`src/rtl/fetch_controller.sv`:
```
// Instruction-fetch sequencer: PC register, per-cycle fetch into a small FIFO, valid/ready to decode.
// Latency: start -> first instruction valid 2 cycles later; redirect -> new stream valid 2 cycles later.
// Backpressure: a full FIFO without a pop stalls fetch and holds the PC; push+pop together keeps one per cycle.
module fetch_controller #(
    parameter int ADDR_WIDTH  = 8,
    parameter int INSTR_WIDTH = 32,
    parameter int RESET_PC    = 0,
    parameter int PC_STEP     = 4,
    parameter int FIFO_DEPTH  = 2
) (
    input  logic                   clk_i,
    input  logic                   rst_i,
    input  logic                   start_i,
    input  logic                   halt_i,
    input  logic                   redirect_valid_i,
    input  logic [ADDR_WIDTH-1:0]  redirect_pc_i,
    output logic [ADDR_WIDTH-1:0]  mem_address_o,
    input  logic [INSTR_WIDTH-1:0] mem_instruction_i,
    output logic                   instr_valid_o,
    output logic [INSTR_WIDTH-1:0] instr_o,
    output logic [ADDR_WIDTH-1:0]  instr_pc_o,
    input  logic                   instr_ready_i,
    output logic                   busy_o,
    output logic                   halted_o
);
    localparam int PTR_W = $clog2(FIFO_DEPTH);
    localparam int CNT_W = PTR_W + 1;

    typedef enum logic [1:0] {IDLE, RUN, HALTED} state_t;

    typedef struct packed {
        logic [ADDR_WIDTH-1:0]  pc;
        logic [INSTR_WIDTH-1:0] instr;
    } entry_t;

    state_t                state_q, state_d;
    logic [ADDR_WIDTH-1:0] fetch_pc_q, fetch_pc_d;
    entry_t                fifo_q [FIFO_DEPTH];
    entry_t                fifo_d [FIFO_DEPTH];
    logic [PTR_W-1:0]      rd_ptr_q, rd_ptr_d;
    logic [PTR_W-1:0]      wr_ptr_q, wr_ptr_d;
    logic [CNT_W-1:0]      count_q, count_d;

    logic pop;
    logic push;
    logic full;

    always_comb begin
        full = (count_q == CNT_W'(FIFO_DEPTH));
        pop  = (count_q != '0) && instr_ready_i && !redirect_valid_i;
        // The halt cycle itself never fetches, so the PC stays on the next unfetched address.
        push = (state_q == RUN) && !redirect_valid_i && !halt_i && (!full || pop);

        state_d = state_q;
        if (halt_i) begin
            if (state_q == RUN) state_d = HALTED;
        end else if (start_i) begin
            if (state_q == IDLE || state_q == HALTED) state_d = RUN;
        end

        fetch_pc_d = fetch_pc_q;
        fifo_d     = fifo_q;
        rd_ptr_d   = rd_ptr_q;
        wr_ptr_d   = wr_ptr_q;
        count_d    = count_q;

        if (redirect_valid_i) begin
            fetch_pc_d = redirect_pc_i;
            rd_ptr_d   = '0;
            wr_ptr_d   = '0;
            count_d    = '0;
        end else begin
            if (push) begin
                fifo_d[wr_ptr_q] = '{pc: fetch_pc_q, instr: mem_instruction_i};
                wr_ptr_d         = wr_ptr_q + 1'b1;
                fetch_pc_d       = fetch_pc_q + ADDR_WIDTH'(PC_STEP);
            end
            if (pop) rd_ptr_d = rd_ptr_q + 1'b1;
            case ({push, pop})
                2'b10:   count_d = count_q + 1'b1;
                2'b01:   count_d = count_q - 1'b1;
                default: count_d = count_q;
            endcase
        end
    end

    always_ff @(posedge clk_i or posedge rst_i) begin
        if (rst_i) begin
            state_q    <= IDLE;
            fetch_pc_q <= ADDR_WIDTH'(RESET_PC);
            rd_ptr_q   <= '0;
            wr_ptr_q   <= '0;
            count_q    <= '0;
            for (int i = 0; i < FIFO_DEPTH; i++) fifo_q[i] <= '0;
        end else begin
            state_q    <= state_d;
            fetch_pc_q <= fetch_pc_d;
            rd_ptr_q   <= rd_ptr_d;
            wr_ptr_q   <= wr_ptr_d;
            count_q    <= count_d;
            for (int i = 0; i < FIFO_DEPTH; i++) fifo_q[i] <= fifo_d[i];
        end
    end

    assign mem_address_o = fetch_pc_q;
    assign instr_valid_o = (count_q != '0);
    assign instr_o       = fifo_q[rd_ptr_q].instr;
    assign instr_pc_o    = fifo_q[rd_ptr_q].pc;
    assign busy_o        = (state_q == RUN) || (count_q != '0);
    assign halted_o      = (state_q == HALTED);

endmodule

```
`config.mk`:
```
export PLATFORM = ihp-sg13g2
export DESIGN_NAME = fetch_controller
export DESIGN_NICKNAME = d
export VERILOG_FILES = /design/src/rtl/fetch_controller.sv
export SDC_FILE = /design/constraint.sdc
export NUM_CORES = 1
export LEC_CHECK = 0
export CORE_MARGIN = 22
export CORE_UTILIZATION = 60
export DETAILED_ROUTE_END_ITERATION = 8
export DONT_BUFFER_PORTS = 1
export GPL_ROUTABILITY_DRIVEN = 0
export PLACE_DENSITY = 0.8
export SLEW_MARGIN = 20
export SYNTH_ARGS = -nofsm -noshare
export SYNTH_HDL_FRONTEND = slang
export SYNTH_SLANG_ARGS = --single-unit
```
`constraint.sdc`:
```
create_clock -name clk_i -period 3.49 [get_ports clk_i]
set_input_delay 1.047 -clock clk_i [delete_from_list [all_inputs] [get_ports clk_i]]
set_output_delay 1.047 -clock clk_i [all_outputs]
set_load 0.05 [all_outputs]
```
== Yosys cells after proc, flatten, opt, wreduce, memory -nomap -nowiden ==
Index checks and enable logic that the tools add are counted.

* Input port bits: 46
* Word-level logic and storage cells: 65
* Register bits: 94

* Order comparisons: 3
* Equal/unequal tests: 6
* Multiplexer cells: 18
* Bitwise operators: 3
* Reduce and logical (&&, ||, !) cells: 21
* Add/sub/neg operators: 5

{| class="wikitable"
|+ Operator list
! operator !! number
|-
| $mux W40 || 4
|-
| $bwmux W80 || 1
|-
| $demux W40 S1 || 1
|-
| $mux W8 || 2
|-
| $mux W2 || 5
|-
| $reduce_bool A2 Y1 || 5
|-
| $add A8 B3 Y8 const B || 1
|-
| $eq A2 B2 Y1 const B || 3
|-
| $logic_and A1 B1 Y1 || 6
|-
| $eq A2 B1 Y1 const B || 2
|-
| $ge A2 B2 Y1 const B || 2
|-
| $mux W1 || 4
|-
| $not A1 Y2 || 2
|-
| $pmux W2 S2 || 1
|-
| $logic_not A1 Y1 || 3
|-
| $logic_or A1 B1 Y1 || 3
|-
| $reduce_and A3 Y1 || 1
|-
| $reduce_bool A3 Y1 || 1
|-
| $add A1 B1 Y1 const B || 2
|-
| $add A2 B1 Y2 const B || 1
|-
| $logic_not A2 Y1 || 1
|-
| $lt A2 B1 Y1 const B || 1
|-
| $ne A2 B1 Y1 const B || 1
|-
| $reduce_and A2 Y1 || 1
|-
| 2 further kinds || 2
|}

== Logic depth before layout (Yosys ltp) ==
Gate-level depths: netlist (run 1).

* Word-level depth: 8
* Depth in mapped cells: 8
* Depth with buffers taken out: 5

== Least setup slack after synthesis (run 1) ==
OpenSTA, ideal clock, no wires.

* Path kind: input -> register
* Start point: in redirect_valid_i
* End point: reg, netlist name fifo_q[74]
* Stages on the path: 7
* Required time: 3.366 ns
* Setup slack: 1.455 ns
* Library setup time: 0.124 ns
* Arrival time: 1.910 ns
* Cells stage by stage: buf_8 > nor3_2 > and2_1 > nor2b_1 > buf_2 > buf_8 > mux2_1

* Word-level cells in the longest chain between the ends: 5
* Elaborated cells between the ends (all ways): 8

{| class="wikitable"
|+ Ends and longest elaborated chain
! item !! RTL line !! RTL
|-
| start: declaration || 15 || <nowiki>input logic redirect_valid_i,</nowiki>
|-
| $logic_not A1 Y1 || 50, 52 ||
|-
| $logic_and A1 B1 Y1, on equally long branches || 52, 50 ||
|-
| $logic_and A1 B1 Y1 / $logic_or A1 B1 Y1 (equally long branches) || 52 || <nowiki>push = (state_q == RUN) && !redirect_valid_i && !halt_i && (!full || pop);</nowiki>
|-
| $logic_and A1 B1 Y1 || 52 ||
|-
| $reduce_and A2 Y1 (no line) * || n/a ||
|}

Mark *: on every way between the ends. The rest lies on a longest branch, timed or not.
A chain may end at the register's enable or synchronous reset.

== Worst setup path in the final report (run 1) ==
* Start point: reg rd_ptr_q
* End point: out instr_o[15]

* Word-level cells in the longest chain between the ends: 4

{| class="wikitable"
|+ Ends and longest elaborated chain
! item !! RTL line !! RTL
|-
| start: declaration || 40 || <nowiki>logic [PTR_W-1:0] rd_ptr_q, rd_ptr_d;</nowiki>
|-
| start signal: assignment || 98 || <nowiki>rd_ptr_q <= rd_ptr_d;</nowiki>
|-
| $not A1 Y2 (implied by the code) || 107 || <nowiki>assign instr_o = fifo_q[rd_ptr_q].instr;</nowiki>
|-
| $mux W40 (3 in a row) || n/a ||
|-
| end: declaration || 20 || <nowiki>output logic [INSTR_WIDTH-1:0] instr_o,</nowiki>
|}

No other way between the ends. The select of a mux whose other input is x is not followed.

==> results.py, run 1 <==
metrics = {
    "grt": {
        "antenna_found_initial": 0,
        "grt_pass1_wl_microns": 18500,
        "grt_usage_pct": 6.96,
        "first_global_vias": 2526,
        "grt-ovfl-total": 0,
        "grt_max_degree": 19,
    },
    "die": {
        "initial_core_util_pct": 62.3,
        "die_area_sq_um": 24800,
        "n_tap_cell": 0,
        "ios": 97,
        "num_rows": 29,
        "fp.dieW_microns": 158,
        "coreArea_sq_um": 12400,
        "die_h_microns": 158,
    },
    "timing": {
        "hold_violations": 0,
        "period_needed_ns": 2.61,
        "drv_fanout": 1,
        "slew_violations": 0,
        "skew_ns": 0.00338,
        "post-route-period-util_pct": 74.9,
        "fin_tns_setup_ns": 0,
        "fmax_ghz": 0.383,
        "rsz0062_at_grt": "no",
        "setup_violations": 0,
        "max_slew_margin_pct": 82.3,
        "tightest_slew_ns": 0.444,
    },
    "clock_tree": {
        "cts_buffer_depth": 2,
        "cts_setup_buffers": 0,
        "cts_sinks": 94,
        "insertion_delay_ns": 0.34,
        "numCtsBuffers": 17,
        "clockRootBuffer": "buf_4",
        "cts_hold_buf": 0,
        "htree_num_levels": 4,
        "postCtsResizedCells": 0,
        "path_clk_slew_ns": 0.03,
        "cts_tree": "built",
    },
    "critical_path": {
        "rr_worst_depth": 7,
        "required_ns": 2.44,
        "crit_slowest_cell": "mux2_1",
        "cpPeakStageDelay_ns": 0.35,
        "reg2reg_to": "fifo_q[52]$_DFFE_PP0P_",
        "path_common_cell": "buf_1",
        "criticalPathCategory": "flip-flop to primary output",
        "start_kind": "flip-flop",
        "reg2reg_slack_ns": 1.65,
        "cp-end-kind": "primary output",
        "arrival_ns": 1.57,
        "crit_fanout": 8,
        "timing.rr.start": "state_q[1]$_DFFE_PP0P_",
        "cp_cell_sequence": "buf_1, buf_1, buf_1, mux2_1",
        "crit_family": "buffers and inverters",
        "crit_buf_inv": 3,
    },
    "yosys": {
        "synth_comb_area_leader": "multiplexers",
        "yosys.area.top_type_share_pct": 59.5,
        "ys.flop_type": "dfrbpq_1",
        "syn_area_sq_um": 7740,
        "yosys_register_bits": 94,
        "synthTopCellsByArea": "dfrbpq_1, mux2_1, buf_8, a21oi_1, nor2_1",
        "yosys_warnings": 1,
        "syn_nets": 349,
        "synth_top_area_cell": "dfrbpq_1",
        "syn_area_per_cell_sq_um": 25.5,
        "synthSimpleGateAreaFrac_pct": 3.77,
        "synthCells": 303,
        "ys_types": 24,
        "synth_mux_area_share_pct": 29.1,
        "synth_compound_area_share_pct": 2.46,
        "seq_area_frac_synth_pct": 59.5,
        "yosysMostFrequentCell": "mux2_1",
        "yosys-top-cells-count": "mux2_1, dfrbpq_1, buf_8, inv_1, nor2_1",
        "yosys.area_share.xor_xnor_pct": 0.750,
    },
    "power": {
        "power_per_cell_area_nw_per_um2": 432,
        "leakagePower_nw": 330,
        "vdd_drop_max_v": 0.00262,
    },
    "detailed_routing": {
        "drc_errors": 0,
        "via_per_inst": 6.89,
        "routed_wl_microns": 12300,
        "post_drt_wl_per_cell_microns": 36.4,
        "drt_iter0_markers": 113,
        "detail_route.first_pass.iterations": 4,
        "final_antenna_net_count": 0,
        "via_count": 2322,
    },
    "layout": {
        "drive_gt1_share_pct": 6.82,
        "areaGrowthSynthToFinish_pct": 4.52,
        "nNetsFinal": 383,
        "n_antenna_cell": 0,
        "postLayoutCellArea_sq_um": 8090,
    },
    "flow_run": {
        "drv_cap": 0,
    },
    "hold_path": {
        "hold_path.class": "flip-flop to flip-flop",
        "min_to": "fifo_q[9]$_DFFE_PP0P_",
        "min_path_cells": 1,
        "hp-start": "fifo_q[9]$_DFFE_PP0P_",
    },
    "placement": {
        "hpwl_microns": 9740,
        "dpl_cell_area_sq_um": 7690,
        "io_buffers": 0,
    },
    "outcome": {
        "violations": "max-fanout violations",
        "outcome": "finished with violations",
    },
}
[worst max-delay path by stage]
stage                                     from  depth (start not counted)  slack, ns                endpoint
after global routing      rd_ptr_q$_DFFE_PP0P_                          4       0.76             instr_o[15]
final                     rd_ptr_q$_DFFE_PP0P_                          4       0.88             instr_o[15]
after global placement        redirect_valid_i                          6       0.97  fifo_q[48]$_DFFE_PP0P_
after CTS                 rd_ptr_q$_DFFE_PP0P_                          4       0.85             instr_o[15]
after detailed placement      redirect_valid_i                          6       0.91  fifo_q[52]$_DFFE_PP0P_
after floorplan                          rst_i                          1       0.61  count_q[0]$_DFFE_PP0P_
[cells by family (layout without fill, tap and decap cells)]
family / after synthesis / in the layout
buffers and inverters: 27 / 61
xor gates and xnor gates: 4 / 4
DFF: 94 / 94
and+or+nand+nor: 34 / 34
AOI/OAI and AO/OA: 20 / 20
muxes: 124 / 124
[worst register-to-register path, stage delays in order, from the launching register on]
cell	delay, ns
dfrbpq_1	0.20
nand2b_2	0.13
nor3_2	0.19
and2_1	0.18
nor2b_1	0.33
buf_2	0.24
buf_1	0.24
mux2_1	0.21
[registers in the layout, indices dropped and copies added, names as in the netlist]
register / flops
rd_ptr_q: 1
count_q: 2
fifo_q: 80
state_q: 2
mem_address_o: 8
wr_ptr_q: 1
[power by group]
part | switching (mW) | internal [mW]
Combinational | 0.553 | 0.294
Sequential | 0.142 | 1.91
Clock | 0.244 | 0.347
Total | 0.939 | 2.56
[metal layers]
layer   vias to the layer above  global-route usage [%]  wire (microns)
Metal4                        0                       0             171
Metal3                       28                    10.4            5240
Metal2                     1087                    18.4            6850
Metal5                        -                       0               0
Metal1                     1207                       -               -
[cell usage in the layout (no fill, tap or decap)]
master and n:
nand3b_1 1, inv_1 12, a22oi_1 5, buf_4 1
nand3_1 3, xnor2_1 3, or2_1 2, nand2_1 9
mux2_2 1, buf_8 16, nor3_1 2, nor2b_1 2
mux2_1 123, nand2b_2 1, buf_1 30, buf_2 2
o21ai_1 6, a21oi_1 9, nor3_2 1, dfrbpq_1 94
nand2_2 1, nor2_1 10, nand2b_1 1, xor2_1 1
and2_1 1
[layout make-up]
cell class / count / area (sq um)
clock buffer: 17 / 392
clock inverter: 2 / 10.9
fill: 537 / 4330
inverter: 10 / 54.4
multi-input combinational: 182 / 2790
sequential: 94 / 4600
timing repair buffer: 32 / 236
[stage by stage]
stage	worst slack (ns)	utilization (%)	total power [mW]	instances	hold slack, ns
2_1_floorplan	0.614	-	2.82	303	0.293
3_3_place_gp	0.965	61.9	2.92	318	0.307
3_5_place_dp	0.911	61.9	2.94	318	0.309
4_1_cts	0.852	65.2	3.53	337	0.320
5_1_grt	0.761	65.2	3.62	337	0.325
6_report	0.876	65.2	3.50	337	0.316
Note: power is estimated with default switching activity, not from simulation.
==> run 2, diff against run 1 <==
Clock period 3.49 ns to 2.7 ns, I/O delays scaled along.
==> run 2 against run 1 <==
- the flow still finishes with violations (max-fanout violations)
- power up 30%
- hold slack about the same
- largest power group unchanged
- non-clock buffer count increased by 5
- clock skew fell by 0.00076 ns
==> results.py, run 2 (synthesized netlist as in run 1, its figures left out) <==
metrics = {
    "outcome": {
        "outcome": "finished with violations",
        "violations": "max-fanout violations",
    },
    "critical_path": {
        "arrival_ns": 1.38,
        "cp_cell_sequence": "buf_1, buf_1, mux2_1",
        "required_ns": 1.89,
        "crit_slowest_cell": "mux2_1",
        "crit_fanout": 8,
        "crit_family": "buffers and inverters",
        "cp-end-kind": "primary output",
        "start_kind": "flip-flop",
        "crit_buf_inv": 2,
        "cpPeakStageDelay_ns": 0.34,
        "criticalPathCategory": "flip-flop to primary output",
        "path_common_cell": "buf_1",
        "timing.rr.start": "state_q[1]$_DFFE_PP0P_",
        "crit_path_start": "rd_ptr_q$_DFFE_PP0P_",
    },
    "clock_tree": {
        "cts_buffer_depth": 2,
        "htree_num_levels": 4,
        "numCtsBuffers": 17,
        "path_clk_slew_ns": 0.03,
        "cts_tree": "built",
        "insertion_delay_ns": 0.34,
        "cts_setup_buffers": 0,
        "cts_hold_buf": 0,
        "clockRootBuffer": "buf_4",
        "postCtsResizedCells": 0,
        "cts_sinks": 94,
    },
    "timing": {
        "post-route-period-util_pct": 81.2,
        "setup_violations": 0,
        "drv_fanout": 1,
        "slew_violations": 0,
        "period_needed_ns": 2.19,
        "max_slew_margin_pct": 82.5,
        "hold_violations": 0,
        "tightest_slew_ns": 0.440,
        "setup_ws_ns": 0.508,
        "rsz0062_at_grt": "no",
        "hold_slack_ns": 0.316,
        "fin_tns_setup_ns": 0,
        "skew_ns": 0.00261,
        "fmax_ghz": 0.456,
    },
    "die": {
        "die_h_microns": 158,
        "ios": 97,
        "n_tap_cell": 0,
        "fp.dieW_microns": 158,
        "die_area_sq_um": 24800,
        "initial_core_util_pct": 62.3,
        "coreArea_sq_um": 12400,
        "num_rows": 29,
    },
    "grt": {
        "first_global_vias": 2502,
        "grt-ovfl-total": 0,
        "grt_max_degree": 19,
        "top_usage_layer": "Metal2",
        "grt_usage_pct": 7.01,
        "antenna_found_initial": 0,
        "use_metal4_pct": 0,
        "grt_pass1_wl_microns": 18500,
        "use_metal3_pct": 10.5,
        "use_metal2_pct": 18.5,
    },
    "detailed_routing": {
        "routed_wl_microns": 12500,
        "final_antenna_net_count": 0,
        "drt_iter0_markers": 72,
        "drc_errors": 0,
        "detail_route.first_pass.iterations": 4,
        "via_per_inst": 6.85,
        "via_count": 2341,
        "post_drt_wl_per_cell_microns": 36.5,
    },
    "hold_path": {
        "hp-start": "fifo_q[20]$_DFFE_PP0P_",
        "hold_path.class": "flip-flop to flip-flop",
    },
    "layout": {
        "n_antenna_cell": 0,
        "final_cell_mix": "mux2_1, dfrbpq_1, buf_1",
        "drive_gt1_share_pct": 6.73,
        "areaGrowthSynthToFinish_pct": 4.99,
        "layout_commonest_cell": "mux2_1",
        "nNetsFinal": 388,
        "multiInputGateArea_sq_um": 2790,
        "largest_register": "fifo_q",
        "regArea_sq_um": 4600,
        "num-fill-cells": 561,
        "largest_reg_flops": 80,
    },
    "placement": {
        "pre_cts_slack_ns": 0.542,
        "io_buffers": 0,
        "hpwl_microns": 9900,
    },
    "power": {
        "vdd_drop_max_v": 0.00376,
        "power_per_cell_area_nw_per_um2": 558,
        "leakagePower_nw": 320,
    },
    "flow_run": {
        "drv_cap": 0,
    },
}
[run 2: changes by cell type in the layout (fill, tap and decap cells not counted)]
cell | previous run | this run
buf_1 | 30 | 35
[run 2: metrics by stage]
step | power (mW) | instances | util (%) | instance area [sq um]
6_report | 4.53 | 342 | 65.4 | 8130
3_5_place_dp | 3.80 | 323 | 62.2 | 7720
5_1_grt | 4.69 | 342 | 65.4 | 8130
4_1_cts | 4.57 | 342 | 65.4 | 8130
2_1_floorplan | 3.64 | 303 | - | 7740
3_3_place_gp | 3.77 | 323 | 62.2 | 7720
[run 2: path summary, 6_finish.rpt]
check                           depth (start not counted)                      endpoint  slack (ns)
worst max-delay path                                    3                   instr_o[30]        0.51
worst min-delay path                                    1        fifo_q[20]$_DFFE_PP0P_        0.32
worst max register to register                          7        fifo_q[41]$_DFFE_PP0P_        1.07
worst min register to register                          1        fifo_q[20]$_DFFE_PP0P_        0.32
max in group asynchronous                               4        fifo_q[22]$_DFFE_PP0P_        1.37
min in group asynchronous                               2  mem_address_o[4]$_DFFE_PP0P_        0.86
[run 2: worst register-to-register path, stage by stage (launching register included)]
cell,delay (ns)
dfrbpq_1,0.20
nand2b_2,0.12
nor3_2,0.19
and2_1,0.18
nor2b_1,0.14
buf_1,0.22
buf_1,0.26
mux2_1,0.21
[run 2: power by group]
group	switching [mW]	internal, mW	total [mW]
Clock	0.328	0.449	0.778
Combinational	0.720	0.381	1.10
Sequential	0.180	2.47	2.65
[run 2: final cells by class]
cell class | count | area share, %
flip-flops and latches | 94 | 56.7
multi-input cells | 182 | 34.4
clock buffers | 17 | 4.82
repair buffers | 37 | 3.35
inverters | 10 | 0.670
clock inverters | 2 | 0.134
[run 2: per-layer routing]
layer / share of wire (%) / wire length (microns) / vias up
Metal5: 0 / 0 / -
Metal2: 56 / 6990 / 1091
Metal1: - / - / 1221
Metal4: 0.74 / 93 / 0
Metal3: 43 / 5420 / 29
==> run 3, diff against run 2 <==
Settings changed: CORE_UTILIZATION 60 to 55, PLACE_DENSITY 0.8 to 0.77.
Clock period 2.7 ns to 2 ns, I/O delays scaled along.
==> run 3 against run 2 <==
- the run still ends with max-fanout violations unresolved
- die area increased by 6.5%
- combinational power increased by 52%
- sequential share of layout area decreased by 1.7 points
- routed wire length increased by 1.8%
- clock power increased by 35%
==> results.py, run 3 (synthesized netlist as in run 1, its figures left out) <==
metrics = {
    "outcome": {
        "outcome": "finished with violations",
        "violations": "max-fanout violations",
    },
    "power": {
        "comb_power_share_pct": 26.5,
        "p_sw_share_pct": 26.7,
        "p_int_mw": 4.62,
        "p_clk_share_pct": 16.6,
        "p_seq_share_pct": 56.9,
        "leakagePower_nw": 403,
        "vdd_drop_max_v": 0.00878,
        "power_per_cell_area_nw_per_um2": 753,
        "p_switching_mw": 1.68,
    },
    "layout": {
        "layout.cells.non_filler": 353,
        "layout_commonest_cell": "mux2_1",
        "num-fill-cells": 647,
        "n_antenna_cell": 0,
        "largest_register": "fifo_q",
        "largest_reg_flops": 80,
        "drive_gt1_share_pct": 11.9,
        "areaGrowthSynthToFinish_pct": 8.16,
        "nNetsFinal": 399,
        "final_cell_mix": "mux2_1, dfrbpq_1, buf_1",
    },
    "detailed_routing": {
        "drt_iter0_markers": 73,
        "routed_wl_microns": 12700,
        "via_count": 2400,
        "drc_errors": 0,
        "detail_route.first_pass.iterations": 4,
        "via_per_inst": 6.80,
        "post_drt_wl_per_cell_microns": 36.1,
        "final_antenna_net_count": 0,
    },
    "grt": {
        "grt_usage_pct": 6.62,
        "grt_pass1_wl_microns": 19200,
        "grt_max_degree": 19,
        "grt-ovfl-total": 0,
        "first_global_vias": 2651,
        "antenna_found_initial": 0,
    },
    "die": {
        "coreArea_sq_um": 13800,
        "die_area_sq_um": 26400,
        "die_h_microns": 163,
        "num_rows": 31,
        "ios": 97,
        "fp.dieW_microns": 163,
        "initial_core_util_pct": 55.9,
        "n_tap_cell": 0,
    },
    "critical_path": {
        "crit_buf_inv": 2,
        "cp_cell_sequence": "buf_8, buf_1, mux2_2",
        "crit_slowest_cell": "dfrbpq_1",
        "crit_family": "buffers and inverters",
        "cp-end-kind": "primary output",
        "required_ns": 1.40,
        "criticalPathCategory": "flip-flop to primary output",
        "cpPeakStageDelay_ns": 0.32,
        "start_kind": "flip-flop",
        "crit_fanout": 8,
        "arrival_ns": 1.30,
    },
    "timing": {
        "fin_tns_setup_ns": 0,
        "hold_violations": 0,
        "rsz0062_at_grt": "no",
        "slew_violations": 0,
        "max_slew_margin_pct": 82.0,
        "fmax_ghz": 0.527,
        "post-route-period-util_pct": 94.9,
        "tightest_slew_ns": 0.452,
        "period_needed_ns": 1.90,
        "drv_fanout": 1,
        "skew_ns": 0.00226,
        "hold_slack_ns": 0.317,
        "setup_violations": 0,
    },
    "clock_tree": {
        "cts_buffer_depth": 2,
        "htree_num_levels": 4,
        "postCtsResizedCells": 0,
        "cts_sinks": 94,
        "cts_hold_buf": 0,
        "cts_tree": "built",
        "path_clk_slew_ns": 0.03,
        "insertion_delay_ns": 0.33,
        "cts_setup_buffers": 0,
        "numCtsBuffers": 17,
        "clockRootBuffer": "buf_4",
    },
    "hold_path": {
        "hold_path.class": "flip-flop to flip-flop",
    },
    "placement": {
        "io_buffers": 0,
        "hpwl_microns": 9830,
        "placed_cells": 334,
    },
    "flow_run": {
        "drv_cap": 0,
    },
}
[run 3: changes by cell type in the layout (fill, tap and decap cells not counted), sizes merged]
cell	delta
buf	+11
[run 3: metal layers]
| layer | routed length, microns | GRT usage [%] | share of wire (%) | up-vias |
|---|---|---|---|---|
| Metal5 | 0 | 0 | 0 | - |
| Metal4 | 135 | 0 | 1.1 | 0 |
| Metal3 | 5660 | 10.6 | 44 | 37 |
| Metal2 | 6930 | 16.6 | 54 | 1119 |
| Metal1 | - | - | - | 1244 |
[run 3: layout make-up]
| cell class | count | area [sq um] | share of cell area (%) |
|---|---|---|---|
| Multi-Input combinational cell | 182 | 2800 | 33.5 |
| Timing Repair Buffer | 48 | 504 | 6.03 |
| Sequential cell | 94 | 4600 | 55.0 |
| Inverter | 10 | 56.2 | 0.672 |
| Clock inverter | 2 | 10.9 | 0.130 |
| Clock buffer | 17 | 392 | 4.68 |
[run 3: path summary, 6_finish.rpt]
path	startpoint	end	slack, ns	depth (start not counted)
max	rd_ptr_q$_DFFE_PP0P_	instr_pc_o[4]	0.10	3
min	fifo_q[52]$_DFFE_PP0P_	fifo_q[52]$_DFFE_PP0P_	0.32	1
max reg2reg	state_q[1]$_DFFE_PP0P_	fifo_q[67]$_DFFE_PP0P_	0.65	7
min reg2reg	fifo_q[52]$_DFFE_PP0P_	fifo_q[52]$_DFFE_PP0P_	0.32	1
max in group asynchronous	rst_i	fifo_q[28]$_DFFE_PP0P_	1.00	3
min in group asynchronous	rst_i	fifo_q[39]$_DFFE_PP0P_	0.46	1
[run 3: through the flow]
stage	util, %	total power [mW]	setup WS, ns	area [sq um]
floorplan	-	4.91	0.371	7740
global placement	57.5	5.26	0.334	7960
detailed placement	57.5	5.29	0.307	7960
CTS	60.4	6.34	0.0500	8360
global route	60.5	6.53	0.00740	8370
finish	60.5	6.31	0.101	8370
[run 3: power groups by stage]
stage	Clock (mW)	Sequential, mW	Combinational (mW)
after detailed placement	0	3.62	1.68
final	1.05	3.59	1.67
after floorplan	0	3.54	1.37
after global routing	1.14	3.63	1.76
after CTS	1.07	3.59	1.68
after global placement	0	3.60	1.65
